**src/rtl/uart_pkg.sv**
```systemverilog
// Shared UART definitions: FSM encoding, bit-timing derivation and clog2.
package uart_pkg;

  localparam logic [1:0] ST_IDLE  = 2'd0;
  localparam logic [1:0] ST_START = 2'd1;
  localparam logic [1:0] ST_DATA  = 2'd2;
  localparam logic [1:0] ST_STOP  = 2'd3;

  function automatic int unsigned clog2(input int unsigned value);
    int unsigned r;
    int unsigned v;
    r = 0;
    v = (value > 0) ? value - 1 : 0;
    while (v > 0) begin
      r = r + 1;
      v = v >> 1;
    end
    return r;
  endfunction

  function automatic int unsigned bps_cnt(input int unsigned clk_freq, input int unsigned bps);
    return clk_freq / bps;
  endfunction

  function automatic int unsigned half_cnt(input int unsigned clk_freq, input int unsigned bps);
    return bps_cnt(clk_freq, bps) / 2;
  endfunction

endpackage

```
**src/rtl/uart_rx_if.sv**
```systemverilog
// Receiver output handshake: byte + valid/require, plus error pulses.
interface uart_rx_if;
  logic [7:0] data;
  logic       valid;
  logic       require;
  logic       frame_err;
  logic       overrun;

  modport master (
    output data,
    output valid,
    output frame_err,
    output overrun,
    input  require
  );

  modport slave (
    input  data,
    input  valid,
    input  frame_err,
    input  overrun,
    output require
  );
endinterface

```
**src/rtl/uart_sync_2ff.sv**
```systemverilog
// Two-flop synchronizer for the asynchronous serial line; resets to idle (1).
module uart_sync_2ff (
  input  logic clk,
  input  logic rst,
  input  logic i_d,
  output logic o_q
);

  logic r_meta;
  logic r_sync;

  always_ff @(posedge clk) begin
    if (rst) begin
      r_meta <= 1'b1;
      r_sync <= 1'b1;
    end else begin
      r_meta <= i_d;
      r_sync <= r_meta;
    end
  end

  assign o_q = r_sync;

endmodule

```
**src/rtl/uart_rx.sv**
```systemverilog
// 8N1 UART receiver with a single-byte holding register and error pulses.
module uart_rx
  import uart_pkg::*;
#(
  parameter int unsigned CLK_FREQ = 50_000_000,
  parameter int unsigned UART_BPS = 115200
) (
  input  logic       clk,
  input  logic       rst,
  input  logic       uart_rxd,
  uart_rx_if.master  rx_if
);

  localparam int unsigned BPS_CNT  = bps_cnt(CLK_FREQ, UART_BPS);
  localparam int unsigned HALF_CNT = half_cnt(CLK_FREQ, UART_BPS);
  localparam int unsigned CNT_W    = clog2(BPS_CNT + 1);
  localparam logic [CNT_W-1:0] BPS_END  = CNT_W'(BPS_CNT);
  localparam logic [CNT_W-1:0] HALF_END = CNT_W'(HALF_CNT);

  logic             w_rxd_s;
  logic             r_rxd_prev;
  logic [1:0]       r_state, w_state_d;
  logic [CNT_W-1:0] r_cnt, w_cnt_d;
  logic [2:0]       r_bit, w_bit_d;
  logic [7:0]       r_shift, w_shift_d;
  logic [7:0]       r_data;
  logic             r_valid;
  logic             r_frame_err;
  logic             r_overrun;
  logic             w_stop_hit;
  logic             w_deliver;
  logic             w_accept;
  logic             w_load;

  uart_sync_2ff u_sync (
    .clk (clk),
    .rst (rst),
    .i_d (uart_rxd),
    .o_q (w_rxd_s)
  );

  always_comb begin
    w_state_d = r_state;
    w_cnt_d   = r_cnt;
    w_bit_d   = r_bit;
    w_shift_d = r_shift;
    case (r_state)
      ST_IDLE: begin
        w_cnt_d = '0;
        w_bit_d = '0;
        if (r_rxd_prev && !w_rxd_s) w_state_d = ST_START;
      end
      ST_START: begin
        if (r_cnt == HALF_END) begin
          w_cnt_d   = '0;
          // A line already high again at mid-start was a glitch.
          w_state_d = w_rxd_s ? ST_IDLE : ST_DATA;
        end else begin
          w_cnt_d = r_cnt + 1'b1;
        end
      end
      ST_DATA: begin
        if (r_cnt == BPS_END) begin
          w_cnt_d   = '0;
          w_shift_d = {w_rxd_s, r_shift[7:1]};
          if (r_bit == 3'd7) w_state_d = ST_STOP;
          else               w_bit_d   = r_bit + 1'b1;
        end else begin
          w_cnt_d = r_cnt + 1'b1;
        end
      end
      ST_STOP: begin
        if (r_cnt == BPS_END) begin
          w_cnt_d   = '0;
          w_state_d = ST_IDLE;
        end else begin
          w_cnt_d = r_cnt + 1'b1;
        end
      end
      default: w_state_d = ST_IDLE;
    endcase
  end

  assign w_stop_hit = (r_state == ST_STOP) && (r_cnt == BPS_END);
  assign w_deliver  = w_stop_hit && w_rxd_s;
  assign w_accept   = r_valid && rx_if.require;
  // A delivery lands if the holder is empty or is being drained this cycle.
  assign w_load     = w_deliver && (!r_valid || w_accept);

  always_ff @(posedge clk) begin
    if (rst) begin
      r_state     <= ST_IDLE;
      r_cnt       <= '0;
      r_bit       <= '0;
      r_shift     <= '0;
      r_rxd_prev  <= 1'b1;
      r_data      <= 8'h00;
      r_valid     <= 1'b0;
      r_frame_err <= 1'b0;
      r_overrun   <= 1'b0;
    end else begin
      r_state     <= w_state_d;
      r_cnt       <= w_cnt_d;
      r_bit       <= w_bit_d;
      r_shift     <= w_shift_d;
      r_rxd_prev  <= w_rxd_s;
      r_frame_err <= w_stop_hit && !w_rxd_s;
      r_overrun   <= w_deliver && r_valid && !rx_if.require;
      if (w_load) begin
        r_data  <= r_shift;
        r_valid <= 1'b1;
      end else if (w_accept) begin
        r_valid <= 1'b0;
      end
    end
  end

  assign rx_if.data      = r_data;
  assign rx_if.valid     = r_valid;
  assign rx_if.frame_err = r_frame_err;
  assign rx_if.overrun   = r_overrun;

endmodule
```
**src/flat_wrapper.sv**
```systemverilog
// flat-port wrapper written by rule: the top's interface ports become plain ports
module uart_rx_flat import uart_pkg::*;
#(
  parameter int unsigned CLK_FREQ = 50_000_000,
  parameter int unsigned UART_BPS = 115200
)
  (clk, rst, uart_rxd, rx_if_data, rx_if_valid, rx_if_frame_err, rx_if_overrun, rx_if_require);
  uart_rx_if rx_if_i ();
  input  logic clk;
  input  logic rst;
  input  logic uart_rxd;
  output wire logic [$bits(rx_if_i.data)-1:0] rx_if_data;
  output wire logic [$bits(rx_if_i.valid)-1:0] rx_if_valid;
  output wire logic [$bits(rx_if_i.frame_err)-1:0] rx_if_frame_err;
  output wire logic [$bits(rx_if_i.overrun)-1:0] rx_if_overrun;
  input wire logic [$bits(rx_if_i.require)-1:0] rx_if_require;
  assign rx_if_data = rx_if_i.data;
  assign rx_if_valid = rx_if_i.valid;
  assign rx_if_frame_err = rx_if_i.frame_err;
  assign rx_if_overrun = rx_if_i.overrun;
  assign rx_if_i.require = rx_if_require;
  uart_rx #(.CLK_FREQ(CLK_FREQ), .UART_BPS(UART_BPS)) u_core (.clk(clk), .rst(rst), .uart_rxd(uart_rxd), .rx_if(rx_if_i));
endmodule
```
**config.mk**
```make
export PLATFORM = asap7
export DESIGN_NAME = uart_rx_flat
export DESIGN_NICKNAME = d
export VERILOG_FILES = /design/src/rtl/uart_pkg.sv /design/src/rtl/uart_rx_if.sv /design/src/rtl/uart_sync_2ff.sv /design/src/rtl/uart_rx.sv /design/src/flat_wrapper.sv
export SDC_FILE = /design/constraint.sdc
export NUM_CORES = 1
export LEC_CHECK = 0
export BUFFER_PORTS_ARGS = -buffer_cell BUFx2_ASAP7_75t_R
export CAP_MARGIN = 20
export CORE_UTILIZATION = 40
export CORNER = TC
export CTS_CLUSTER_SIZE = 24
export DETAILED_ROUTE_END_ITERATION = 10
export PLACE_DENSITY_LB_ADDON = 0.08
export SLEW_MARGIN = 20
export SYNTH_ARGS = -nofsm -noshare
export SYNTH_HDL_FRONTEND = slang
export SYNTH_SLANG_ARGS = --single-unit
```
**constraint.sdc**
```tcl
# times in ps, capacitances in fF
create_clock -name clk -period 860 [get_ports clk]
set_input_delay 129 -clock clk [delete_from_list [all_inputs] [get_ports clk]]
set_output_delay 129 -clock clk [all_outputs]
set_load 2 [all_outputs]
```
Yosys cells after proc, flatten, opt, wreduce, memory -nomap -nowiden
Index checks and enable logic that the tools add are counted.
Widths: inputs -> output; s select.
- register bits after elaboration: 36
- word-level logic and storage cells: 59
- add/sub/neg operators: 2
- equal/unequal tests: 12
- mux-type cells: 15
- reduce and logical (&&, ||, !) cells: 19
- operators by type and width (cell ; count):
    $pmux 9 s3 ; 1
    $mux 9 ; 2
    $mux 2 ; 6
    $ne 2x1->1 const B ; 5
    $add 9x1->9 const B ; 1
    $eq 9x8->1 const B ; 1
    $eq 9x9->1 const B ; 1
    $logic_and 1x1->1 ; 8
    $pmux 2 s4 ; 1
    $mux 3 ; 2
    $pmux 3 s2 ; 1
    $reduce_and 5->1 ; 1
    $eq 2x2->1 const B ; 2
    $reduce_bool 2->1 ; 2
    $add 3x1->3 const B ; 1
    $eq 3x3->1 const B ; 1
    $logic_not 1->1 ; 3
    $reduce_and 3->1 ; 1
    $eq 2x1->1 const B ; 1
    $logic_not 2->1 ; 1
    $mux 1 ; 2
    $ne 2x2->1 const B ; 1
    $reduce_and 2->1 ; 1
    $reduce_or 2->1 ; 1
    $logic_or 1x1->1 ; 1

Logic depth before layout (Yosys ltp)
Gate-level depths: netlist (run 1).
- depth after elaboration: 5
- mapped depth: 8
- depth with buffers taken out: 5

Modules after synthesis
From an unflattened synthesis (run 1), not the netlist that was laid out.
- cells, all modules: 178
- area, all modules: 25.748 um2
- by module, submodules not included (module ; times used ; cells each ; area an instance (um2) ; sequential area each (um2)):
    uart_rx ; 1 ; 172 ; 24.742 ; 9.914
    uart_sync_2ff ; 1 ; 6 ; 1.006 ; 0.583

Least setup slack after synthesis (run 1)
Ideal clock, no wire load.
- kind: input port to flip-flop
- start point: in rx_if_require
- end point: reg u_core.r_data[5], in the netlist u_core.rx_if.data[5]
- arrival: 278.4 ps
- slack: 561.5 ps
- cell stages on the path: 6
- cells stage by stage: NOR2x1 > OR5x1 > BUFx3 > BUFx3 > NAND2x1 > OA211x2
- longest elaborated chain between the ends: 3
- ends and longest elaborated chain (element ; RTL line ; source):
    start: declaration ; flat_wrapper.sv:16 ; input wire logic [$bits(rx_if_i.require)-1:0] rx_if_require;
    $logic_and 1x1->1 ; uart_rx.sv:86 ; assign w_accept = r_valid && rx_if.require;
    $logic_or 1x1->1 ; uart_rx.sv:88 ; assign w_load = w_deliver && (!r_valid || w_accept);
    $logic_and 1x1->1 ; uart_rx.sv:88 ;
    end signal: assignment ; uart_rx.sv:110 ; r_data <= r_shift;
    end: declaration ; uart_rx.sv:26 ; logic [7:0] r_data;
No other way between the ends.
A chain may end at the register's enable or synchronous reset.

Worst setup path in the final report (run 1)
- start point: reg u_core.r_cnt[0]
- end point: reg u_core.r_shift[0]
- longest elaborated chain between the ends: 2
- ends and longest elaborated chain (element ; RTL line ; source):
    start: declaration ; uart_rx.sv:23 ; logic [CNT_W-1:0] r_cnt, w_cnt_d;
    start signal: assignment ; uart_rx.sv:103 ; r_cnt <= w_cnt_d;
    $eq 9x9->1 ; uart_rx.sv:63 ; if (r_cnt == BPS_END) begin
    $reduce_and 2->1 (no source line) ; n/a ;
    end signal: assignment ; uart_rx.sv:105 ; r_shift <= w_shift_d;
    end: declaration ; uart_rx.sv:25 ; logic [7:0] r_shift, w_shift_d;
No other way between the ends.

==> results.toml, run 1 <==
[outcome]
status = "completed"

[grt]
grt_start_max_net_pins = 24
grt_pass1_vias = 1391
grt.overflow.total = 0
grtUsageTotal = 0.0497
grt_first_pass_wirelength_um = 576

[timing]
fin_crit_ps = 326
report.final.slew_viol_count = 0
hold_violations = 0
worst_pin_slew_ps = 139
final-setup-viol-count = 0
finalClockSkew_ps = 5.14
slew_headroom = 0.565
holdWs_ps = 45.7
fin_crit_sh = 0.379
rsz0062_at_grt = "no"
fmax_mhz = 3070
timing.setup.tns_ps = 0

[synth]
synth_area_leaders = "DFFHQNx1, NAND2x1, OA211x2"
yosysMostFrequentCell = "DFFHQNx1"
mappedNetlistArea_um2 = 22.9
syn_inst = 174
synth_seq_cells = 36
yosysSeqAreaShare = 0.458
synth-async-reset-ratio = 0
synthFlopType = "DFFHQNx1"
synth_commonest_cells = "DFFHQNx1, INVx1, NAND2x1, OA211x2, OR3x1"
ys.warnings.count = 1
synth_top_cell_by_area = "DFFHQNx1"
syn-num-nets = 178
synth_cell_types = 25
synth_top_area_share = 0.458
avgSynthCellArea_um2 = 0.132

[power_and_ir_drop]
vdd_ir_drop_max_uv = 690
power.density_nw_per_um2 = 3080
total_leakage_power_nw = 22.1
p_total_uw = 76.7

[finish]
nets = 188
antenna_cells = 0
area_delta_synth_final_pct = 8.59
drive_above_1_share = 0.281

[setup_path]
r2r-start = "u_core.r_cnt[0]"
critPathSlowestCell = "OR4x1"
slowest_delay_ps = 91
cp_data_arrival_time_ps = 365
worst-path-buf-inv = 0
crit_required_ps = 899
crit_type = "register to register"
crit_chain = "NAND2x1 -> OR5x1 -> OR4x1 -> NAND2x1 -> OA211x2"
crit_path_start = "u_core.r_cnt[0]"
critPathTopFamily = "simple AND/OR/NAND/NOR gates"
critPathLaunchType = "register"
cp_common_cell = "NAND2x1"
end_kind = "register"
cp_max_fo = 16

[floorplanning]
rows = 27
die_w_um = 9.57
start_util = 0.419
fp.dieArea_um2 = 91.5
ios = 15
core_area_um2 = 54.7
die_h_um = 9.57

[detailed_routing]
route.m4.wl_um = 23
via_count = 1410
drt_pass1_iterations = 3
vias_per_cell = 5.90
drtIter0Drc = 15
drc = 0
wl_m2_um = 136
drt_wl_total_um = 335
routedWlPerCell_um = 1.40
ant_nets = 0
dr_wl_m3_um = 164

[clock_tree]
cts_resized = 0
root_buffer = "BUFx2"
cts_buffers = 5
path_clk_slew_ps = 35
h-tree-depth = 2
clkLatencyLatePin_ps = 53
cts_tree = "done"
cts_setup_buffers = 0
cts.hold.buffers_added = 0
clock_path_buffers = 2
cts_sinks = 36

[hold_path]
hp-class = "register to register"
min_from = "u_core.u_sync.r_meta"

[placed_design]
port_buffers = 14
dp_hpwl_um = 236
gp_congestion = 0.526

[job]
max-cap-violations = 0
[flip-flops by register name (all words and copies together), names as in the netlist]
name / flops
u_core.u_sync.o_q: 1
u_core.rx_if.frame_err: 1
u_core.rx_if.data: 8
u_core.r_rxd_prev: 1
u_core.u_sync.r_meta: 1
u_core.rx_if.valid: 1
u_core.r_bit: 3
u_core.r_state: 2
u_core.r_shift: 8
u_core.rx_if.overrun: 1
u_core.r_cnt: 9
[stage by stage]
step,util,std cells,setup WS [ps],instance area (um^2)
floorplan,-,174,561,22.9
global placement,0.444,231,527,24.3
detailed placement,0.444,231,524,24.3
CTS,0.455,239,534,24.9
global route,0.455,239,521,24.9
finish,0.455,239,534,24.9
[metal layers]
metal,share of wire,vias up,global-route usage
M1,-,600,-
M2,0.41,749,0.107
M3,0.49,46,0.0944
M4,0.069,15,0.0225
M5,0.033,0,0.0182
M6,0,0,0
M7,0,-,0
[kinds of logic after synthesis]
group / count (synthesis) / synth area share
AO/OA/AOI/OAI: 31 / 0.162
XOR/XNOR: 2 / 0.0140
buffers and inverters: 40 / 0.108
flip-flops: 36 / 0.458
AND/OR/NAND/NOR: 65 / 0.257
[cell usage in the layout, fill, tap and decap left out]
master | netlist | layout
OR2x2 | 3 | 3
INVx3 | 0 | 3
NOR2x1 | 2 | 2
AND3x1 | 9 | 9
AND5x1 | 1 | 1
AND4x1 | 1 | 1
OAI21x1 | 1 | 1
OR5x1 | 3 | 3
NAND2x1 | 26 | 26
BUFx2 | 5 | 19
AND2x2 | 4 | 4
OR4x1 | 5 | 5
AOI21x1 | 2 | 2
XNOR2x2 | 1 | 1
DFFHQNx1 | 36 | 36
INVx1 | 29 | 29
OA211x2 | 18 | 18
XOR2x2 | 1 | 1
AOI221x1 | 3 | 3
AO21x1 | 4 | 4
OA21x2 | 3 | 3
OR3x1 | 11 | 11
[report_power, final]
group          switching [mW]  total, mW  internal (mW)  leakage (nW)
Sequential           0.000473     0.0499         0.0494          7.88
Clock                  0.0173     0.0247        0.00739         0.571
Combinational         0.00124    0.00205       0.000799          13.6
Total                  0.0190     0.0767         0.0576          22.1
[worst paths after layout]
| check | endpoint | slack [ps] | depth (start not counted) |
|---|---|---|---|
| setup / recovery | u_core.r_shift[0] | 534 | 5 |
| hold / removal | u_core.u_sync.o_q | 46 | 1 |
| hold reg to reg | u_core.u_sync.o_q | 46 | 1 |
| setup reg to reg | u_core.r_shift[0] | 534 | 5 |
[cell type report]
| class | count | area (um^2) |
|---|---|---|
| fill | 296 | 29.8 |
| sequential | 36 | 10.5 |
| multi-input combinational | 98 | 9.93 |
| tap | 54 | 1.57 |
| inverter | 29 | 1.27 |
| timing repair buffer | 14 | 1.02 |
| clock buffer | 5 | 0.365 |
| clock inverter | 3 | 0.219 |
No activity file was read; power rests on OpenSTA's default activity.
==> inputs of run 2 (changes only) <==
Clock period 860 ps to 330 ps, I/O delays scaled along.
==> run 2 against run 1 <==
Via count rose by 4.5%; combinational power grew to 3.0 times the previous value; critical path depth grew 1; wire length is 4.8% higher; utilization increased by 0.88 points; final cell count rose by 2.1%; sequential power grew to 2.6 times the previous value; critical endpoint is now u_core.r_shift[3]; largest power group unchanged.
==> results.toml, run 2 (synthesis gave the netlist of run 1 again) <==
[grt]
grt_pass1_vias = 1396
grt.overflow.total = 0
grtUsageTotal = 0.0514
use_m2 = 0.115
busiest_layer = "M2"
grt_first_pass_wirelength_um = 600
use_m4 = 0.0220
use_m3 = 0.0948
grt_start_max_net_pins = 19

[detailed_routing]
routedWlPerCell_um = 1.44
ant_nets = 0
drtIter0Drc = 20
drc = 0
drt_wl_total_um = 351
via_count = 1474
drt_pass1_iterations = 2
vias_per_cell = 6.04

[timing]
fmax_mhz = 3510
rsz0062_at_grt = "no"
final-setup-viol-count = 0
worst_pin_slew_ps = 67.5
fin_crit_sh = 0.863
slew_headroom = 0.789
finalClockSkew_ps = 4.09
timing.setup.tns_ps = 0
report.final.slew_viol_count = 0
hold_violations = 0
fin_crit_ps = 285

[clock_tree]
path_clk_slew_ps = 31
cts.hold.buffers_added = 0
root_buffer = "BUFx2"
cts_setup_buffers = 0
cts_tree = "done"
h-tree-depth = 2
cts_sinks = 36
clkLatencyLatePin_ps = 51
cts_buffers = 5
clock_path_buffers = 2
cts_resized = 0

[power_and_ir_drop]
total_leakage_power_nw = 23.0
power.density_nw_per_um2 = 8030
vdd_ir_drop_max_uv = 1360

[setup_path]
rrSetupSlack_ps = 45
critPathLaunchType = "register"
r2r-start = "u_core.r_cnt[2]"
cp_max_fo = 16
cp_data_arrival_time_ps = 325
cp_common_cell = "NAND2x1"
crit_chain = "NAND2x1 -> OR5x1 -> OR4x1 -> BUFx3 -> NAND2x1 -> OA211x2"
crit_type = "register to register"
rr_worst_depth = 6
end_kind = "register"
slowest_delay_ps = 78
critPathSlowestCell = "DFFHQNx1"
crit_required_ps = 370
worstReg2RegEnd = "u_core.r_shift[3]"

[finish]
final_common_cell = "DFFHQNx1"
fillers = 298
drive_above_1_share = 0.300
largest_reg_flops = 9
utilization = 0.463
area_delta_synth_final_pct = 10.7
antenna_cells = 0
largest-register = "u_core.r_cnt"
layout_common_cells = "DFFHQNx1, INVx1, NAND2x1, BUFx2, OA211x2"
nets = 193

[floorplanning]
die_w_um = 9.57
rows = 27
die_h_um = 9.57
ios = 15
start_util = 0.419
core_area_um2 = 54.7
fp.dieArea_um2 = 91.5

[outcome]
status = "completed"

[placed_design]
gp_congestion = 0.521
port_buffers = 14
dp_hpwl_um = 245

[hold_path]
hp-class = "input pin to register"
holdPathEnd = "u_core.r_state[1]"
min_from = "rst"
worstHoldPathCells = 2

[job]
max-cap-violations = 0
==> run 2: changes by cell type in the layout (fill, tap and decap cells not counted) <==
cell | before | now
BUFx2 | 19 | 21
BUFx3 | 0 | 5
BUFx4f | 0 | 1
INVx3 | 3 | 0
==> run 2: power by group <==
| group | leakage [nW] | internal, mW | total (mW) | switching (mW) |
|---|---|---|---|---|
| Combinational | 14.5 | 0.00251 | 0.00613 | 0.00361 |
| Sequential | 7.88 | 0.129 | 0.130 | 0.00103 |
| Clock | 0.614 | 0.0268 | 0.0675 | 0.0406 |
| Total | 23.0 | 0.158 | 0.204 | 0.0453 |
==> run 2: metal layers <==
layer	up-vias	wire, um
M1	610	-
M2	803	152
M3	45	168
M4	16	19
M5	0	12
M6	0	0
M7	-	0
==> run 2: worst max path at each step <==
| stage | from | endpoint | slack (ps) | cells after the start |
|---|---|---|---|---|
| 2_1_floorplan | u_core.r_cnt[2] | u_core.rx_if.data[5] | 49 | 8 |
| 3_3_place_gp | u_core.r_cnt[2] | u_core.r_shift[4] | 50 | 6 |
| 3_5_place_dp | u_core.r_cnt[2] | u_core.r_shift[1] | 47 | 6 |
| 4_1_cts | u_core.r_cnt[2] | u_core.r_shift[3] | 46 | 6 |
| 5_1_grt | u_core.r_cnt[2] | u_core.r_shift[1] | 36 | 6 |
| 6_report | u_core.r_cnt[2] | u_core.r_shift[3] | 45 | 6 |
==> run 2: stage by stage <==
stage	cell area, um^2	setup WS (ps)	hold slack (ps)	power [mW]	cells
2_1_floorplan	22.9	49.1	45.7	0.141	174
3_3_place_gp	24.7	49.9	46.4	0.142	236
3_5_place_dp	24.7	46.9	46.6	0.142	236
4_1_cts	25.4	45.5	10.7	0.205	244
5_1_grt	25.4	36.4	10.5	0.209	244
6_report	25.4	45.3	12.9	0.204	244
==> run 2: area by class of cell <==
| type | instances | area [um^2] | area share |
|---|---|---|---|
| repair buffers | 19 | 1.46 | 0.0575 |
| well taps | 54 | 1.57 | 0.0621 |
| clock buffers | 8 | 0.627 | 0.0247 |
| inverters | 29 | 1.27 | 0.0500 |
| flip-flops and latches | 36 | 10.5 | 0.414 |
| multi-input cells | 98 | 9.93 | 0.392 |
==> run 2: worst max-delay path, delay by kind of cell (launching register included) <==
kind | cells | cell delay, ps
AOI/OAI and AO/OA | 1 | 28
buffers and inverters | 1 | 34
DFF | 1 | 78
and+or+nand+nor | 4 | 131
==> inputs of run 3 (changes only) <==
Settings changed: SYNTH_HIERARCHICAL from default to 1, SYNTH_MINIMUM_KEEP_SIZE from default to 0.
==> run 3 against run 2 <==
First-iteration DRC count up 130%; sequential share of layout area down 4.3 points; via count up 8.4%; critical endpoint is now u_core/r_shift[6]; highest routed layer unchanged.
==> results.toml, run 3 <==
[finish]
final_common_cell = "DFFHQNx1"
layout_common_cells = "DFFHQNx1, BUFx2, INVx1, AND4x1, AOI211x1"
nets = 192
fillers = 323
area_delta_synth_final_pct = 9.97
antenna_cells = 0
largest_reg_flops = 9
drive_above_1_share = 0.312
largest-register = "u_core/r_cnt"

[setup_path]
slowest_delay_ps = 83
r2r-start = "u_core/r_cnt[5]"
cp_max_fo = 9
worst-path-buf-inv = 0
end_kind = "register"
crit_path_start = "u_core/r_cnt[5]"
cp_data_arrival_time_ps = 318
crit_type = "register to register"
critPathTopFamily = "simple AND/OR/NAND/NOR gates"
crit_chain = "OR2x2 -> OR4x2 -> OR3x1 -> AOI211x1"
critPathLaunchType = "register"
critPathSlowestCell = "DFFHQNx1"
crit_required_ps = 368

[timing]
finalClockSkew_ps = 4.77
slew_headroom = 0.689
final-setup-viol-count = 0
fin_crit_ps = 280
worst_pin_slew_ps = 99.6
timing.setup.tns_ps = 0
report.final.slew_viol_count = 0
fmax_mhz = 3570
rsz0062_at_grt = "no"
hold_violations = 0
fin_crit_sh = 0.849

[clock_tree]
cts_tree = "done"
cts_sinks = 36
clkLatencyLatePin_ps = 52
cts_resized = 0
path_clk_slew_ps = 34
cts.hold.buffers_added = 0
clock_path_buffers = 2
cts_setup_buffers = 0
root_buffer = "BUFx2"
h-tree-depth = 2
cts_buffers = 5

[detailed_routing]
vias_per_cell = 6.47
drc = 0
drt_pass1_iterations = 2
drtIter0Drc = 45
via_count = 1598
routedWlPerCell_um = 1.69
drt_wl_total_um = 417
ant_nets = 0

[synth]
ys.warnings.count = 34
avgSynthCellArea_um2 = 0.145
synth_top_area_share = 0.408
synth_area_leaders = "DFFHQNx1, AOI211x1, AND4x1"
synth-async-reset-ratio = 0
syn_inst = 178
synthFlopType = "DFFHQNx1"
syn-num-nets = 182
synth_top_cell_by_area = "DFFHQNx1"
synth_seq_cells = 36
synth_commonest_cells = "DFFHQNx1, INVx1, AND4x1, AOI211x1"
yosysSeqAreaShare = 0.408
mappedNetlistArea_um2 = 25.7
synth_cell_types = 34
yosysMostFrequentCell = "DFFHQNx1"

[floorplanning]
core_area_um2 = 62.6
die_w_um = 10.0
fp.dieArea_um2 = 100
ios = 15
start_util = 0.411
rows = 29
die_h_um = 10.0

[grt]
grt_pass1_vias = 1548
grt_start_max_net_pins = 23
grtUsageTotal = 0.0553
grt_first_pass_wirelength_um = 713
grt.overflow.total = 0

[placed_design]
dp_hpwl_um = 301
gp_congestion = 0.506
port_buffers = 14

[power_and_ir_drop]
power.density_nw_per_um2 = 8340
p_total_uw = 236
vdd_ir_drop_max_uv = 2340
total_leakage_power_nw = 23.8

[job]
max-cap-violations = 0

[outcome]
status = "completed"

[hold_path]
min_from = "uart_rxd"
hp-class = "input pin to register"
-- run 3: routing by layer --
metal | GRT usage | part of all wire | vias up | wire length (um)
M7 | 0 | 0 | - | 0
M1 | - | - | 660 | -
M5 | 0.0149 | 0.022 | 0 | 9
M6 | 0 | 0 | 0 | 0
M3 | 0.103 | 0.48 | 68 | 199
M4 | 0.0208 | 0.074 | 11 | 31
M2 | 0.132 | 0.42 | 859 | 177
-- run 3: final timing paths --
kind / to / slack [ps] / cells after the start
setup / recovery: u_core/r_shift[6] / 50 / 4
setup reg to reg: u_core/r_shift[6] / 50 / 4
hold reg to reg: u_core/u_sync/o_q / 49 / 1
hold / removal: u_core/u_sync/r_meta / 17 / 2
-- run 3: layout make-up --
type | instances | area, um^2 | share of cell area
Sequential cell | 36 | 10.5 | 0.371
Multi-Input combinational cell | 106 | 12.9 | 0.454
Tap cell | 58 | 1.69 | 0.0597
Timing Repair Buffer | 17 | 1.28 | 0.0453
Inverter | 22 | 0.991 | 0.0350
Clock buffer | 8 | 0.991 | 0.0350
-- run 3: cells by family (layout without fill, tap and decap cells) --
logic type / count (synthesis) / in the layout / synth area share
buffers and inverters: 36 / 47 / 0.0929
DFF: 36 / 36 / 0.408
xor gates and xnor gates: 6 / 6 / 0.0385
AOI/OAI and AO/OA: 39 / 39 / 0.213
and+or+nand+nor: 61 / 61 / 0.247
-- run 3: worst reg2reg max path, stage by stage, from the launching register on --
cell	delay, ps
DFFHQNx1	83
OR2x2	36
OR4x2	55
OR3x1	66
AOI211x1	26
-- run 3: per-stage QoR --
step	setup WS, ps	cells	hold slack [ps]	area (um^2)	utilization
CTS	51.9	247	15.0	28.3	0.452
floorplan	88.4	178	49.4	25.7	-
finish	49.9	247	17.2	28.3	0.452
global placement	61.8	239	50.8	27.3	0.437
detailed placement	58.4	239	51.0	27.3	0.437
global route	42.7	247	12.3	28.3	0.452
-- run 3: report_power, final --
group	switching [mW]	internal (mW)
logic	0.00611	0.00329
clock network	0.0435	0.0538
registers	0.000677	0.129
total	0.0503	0.186
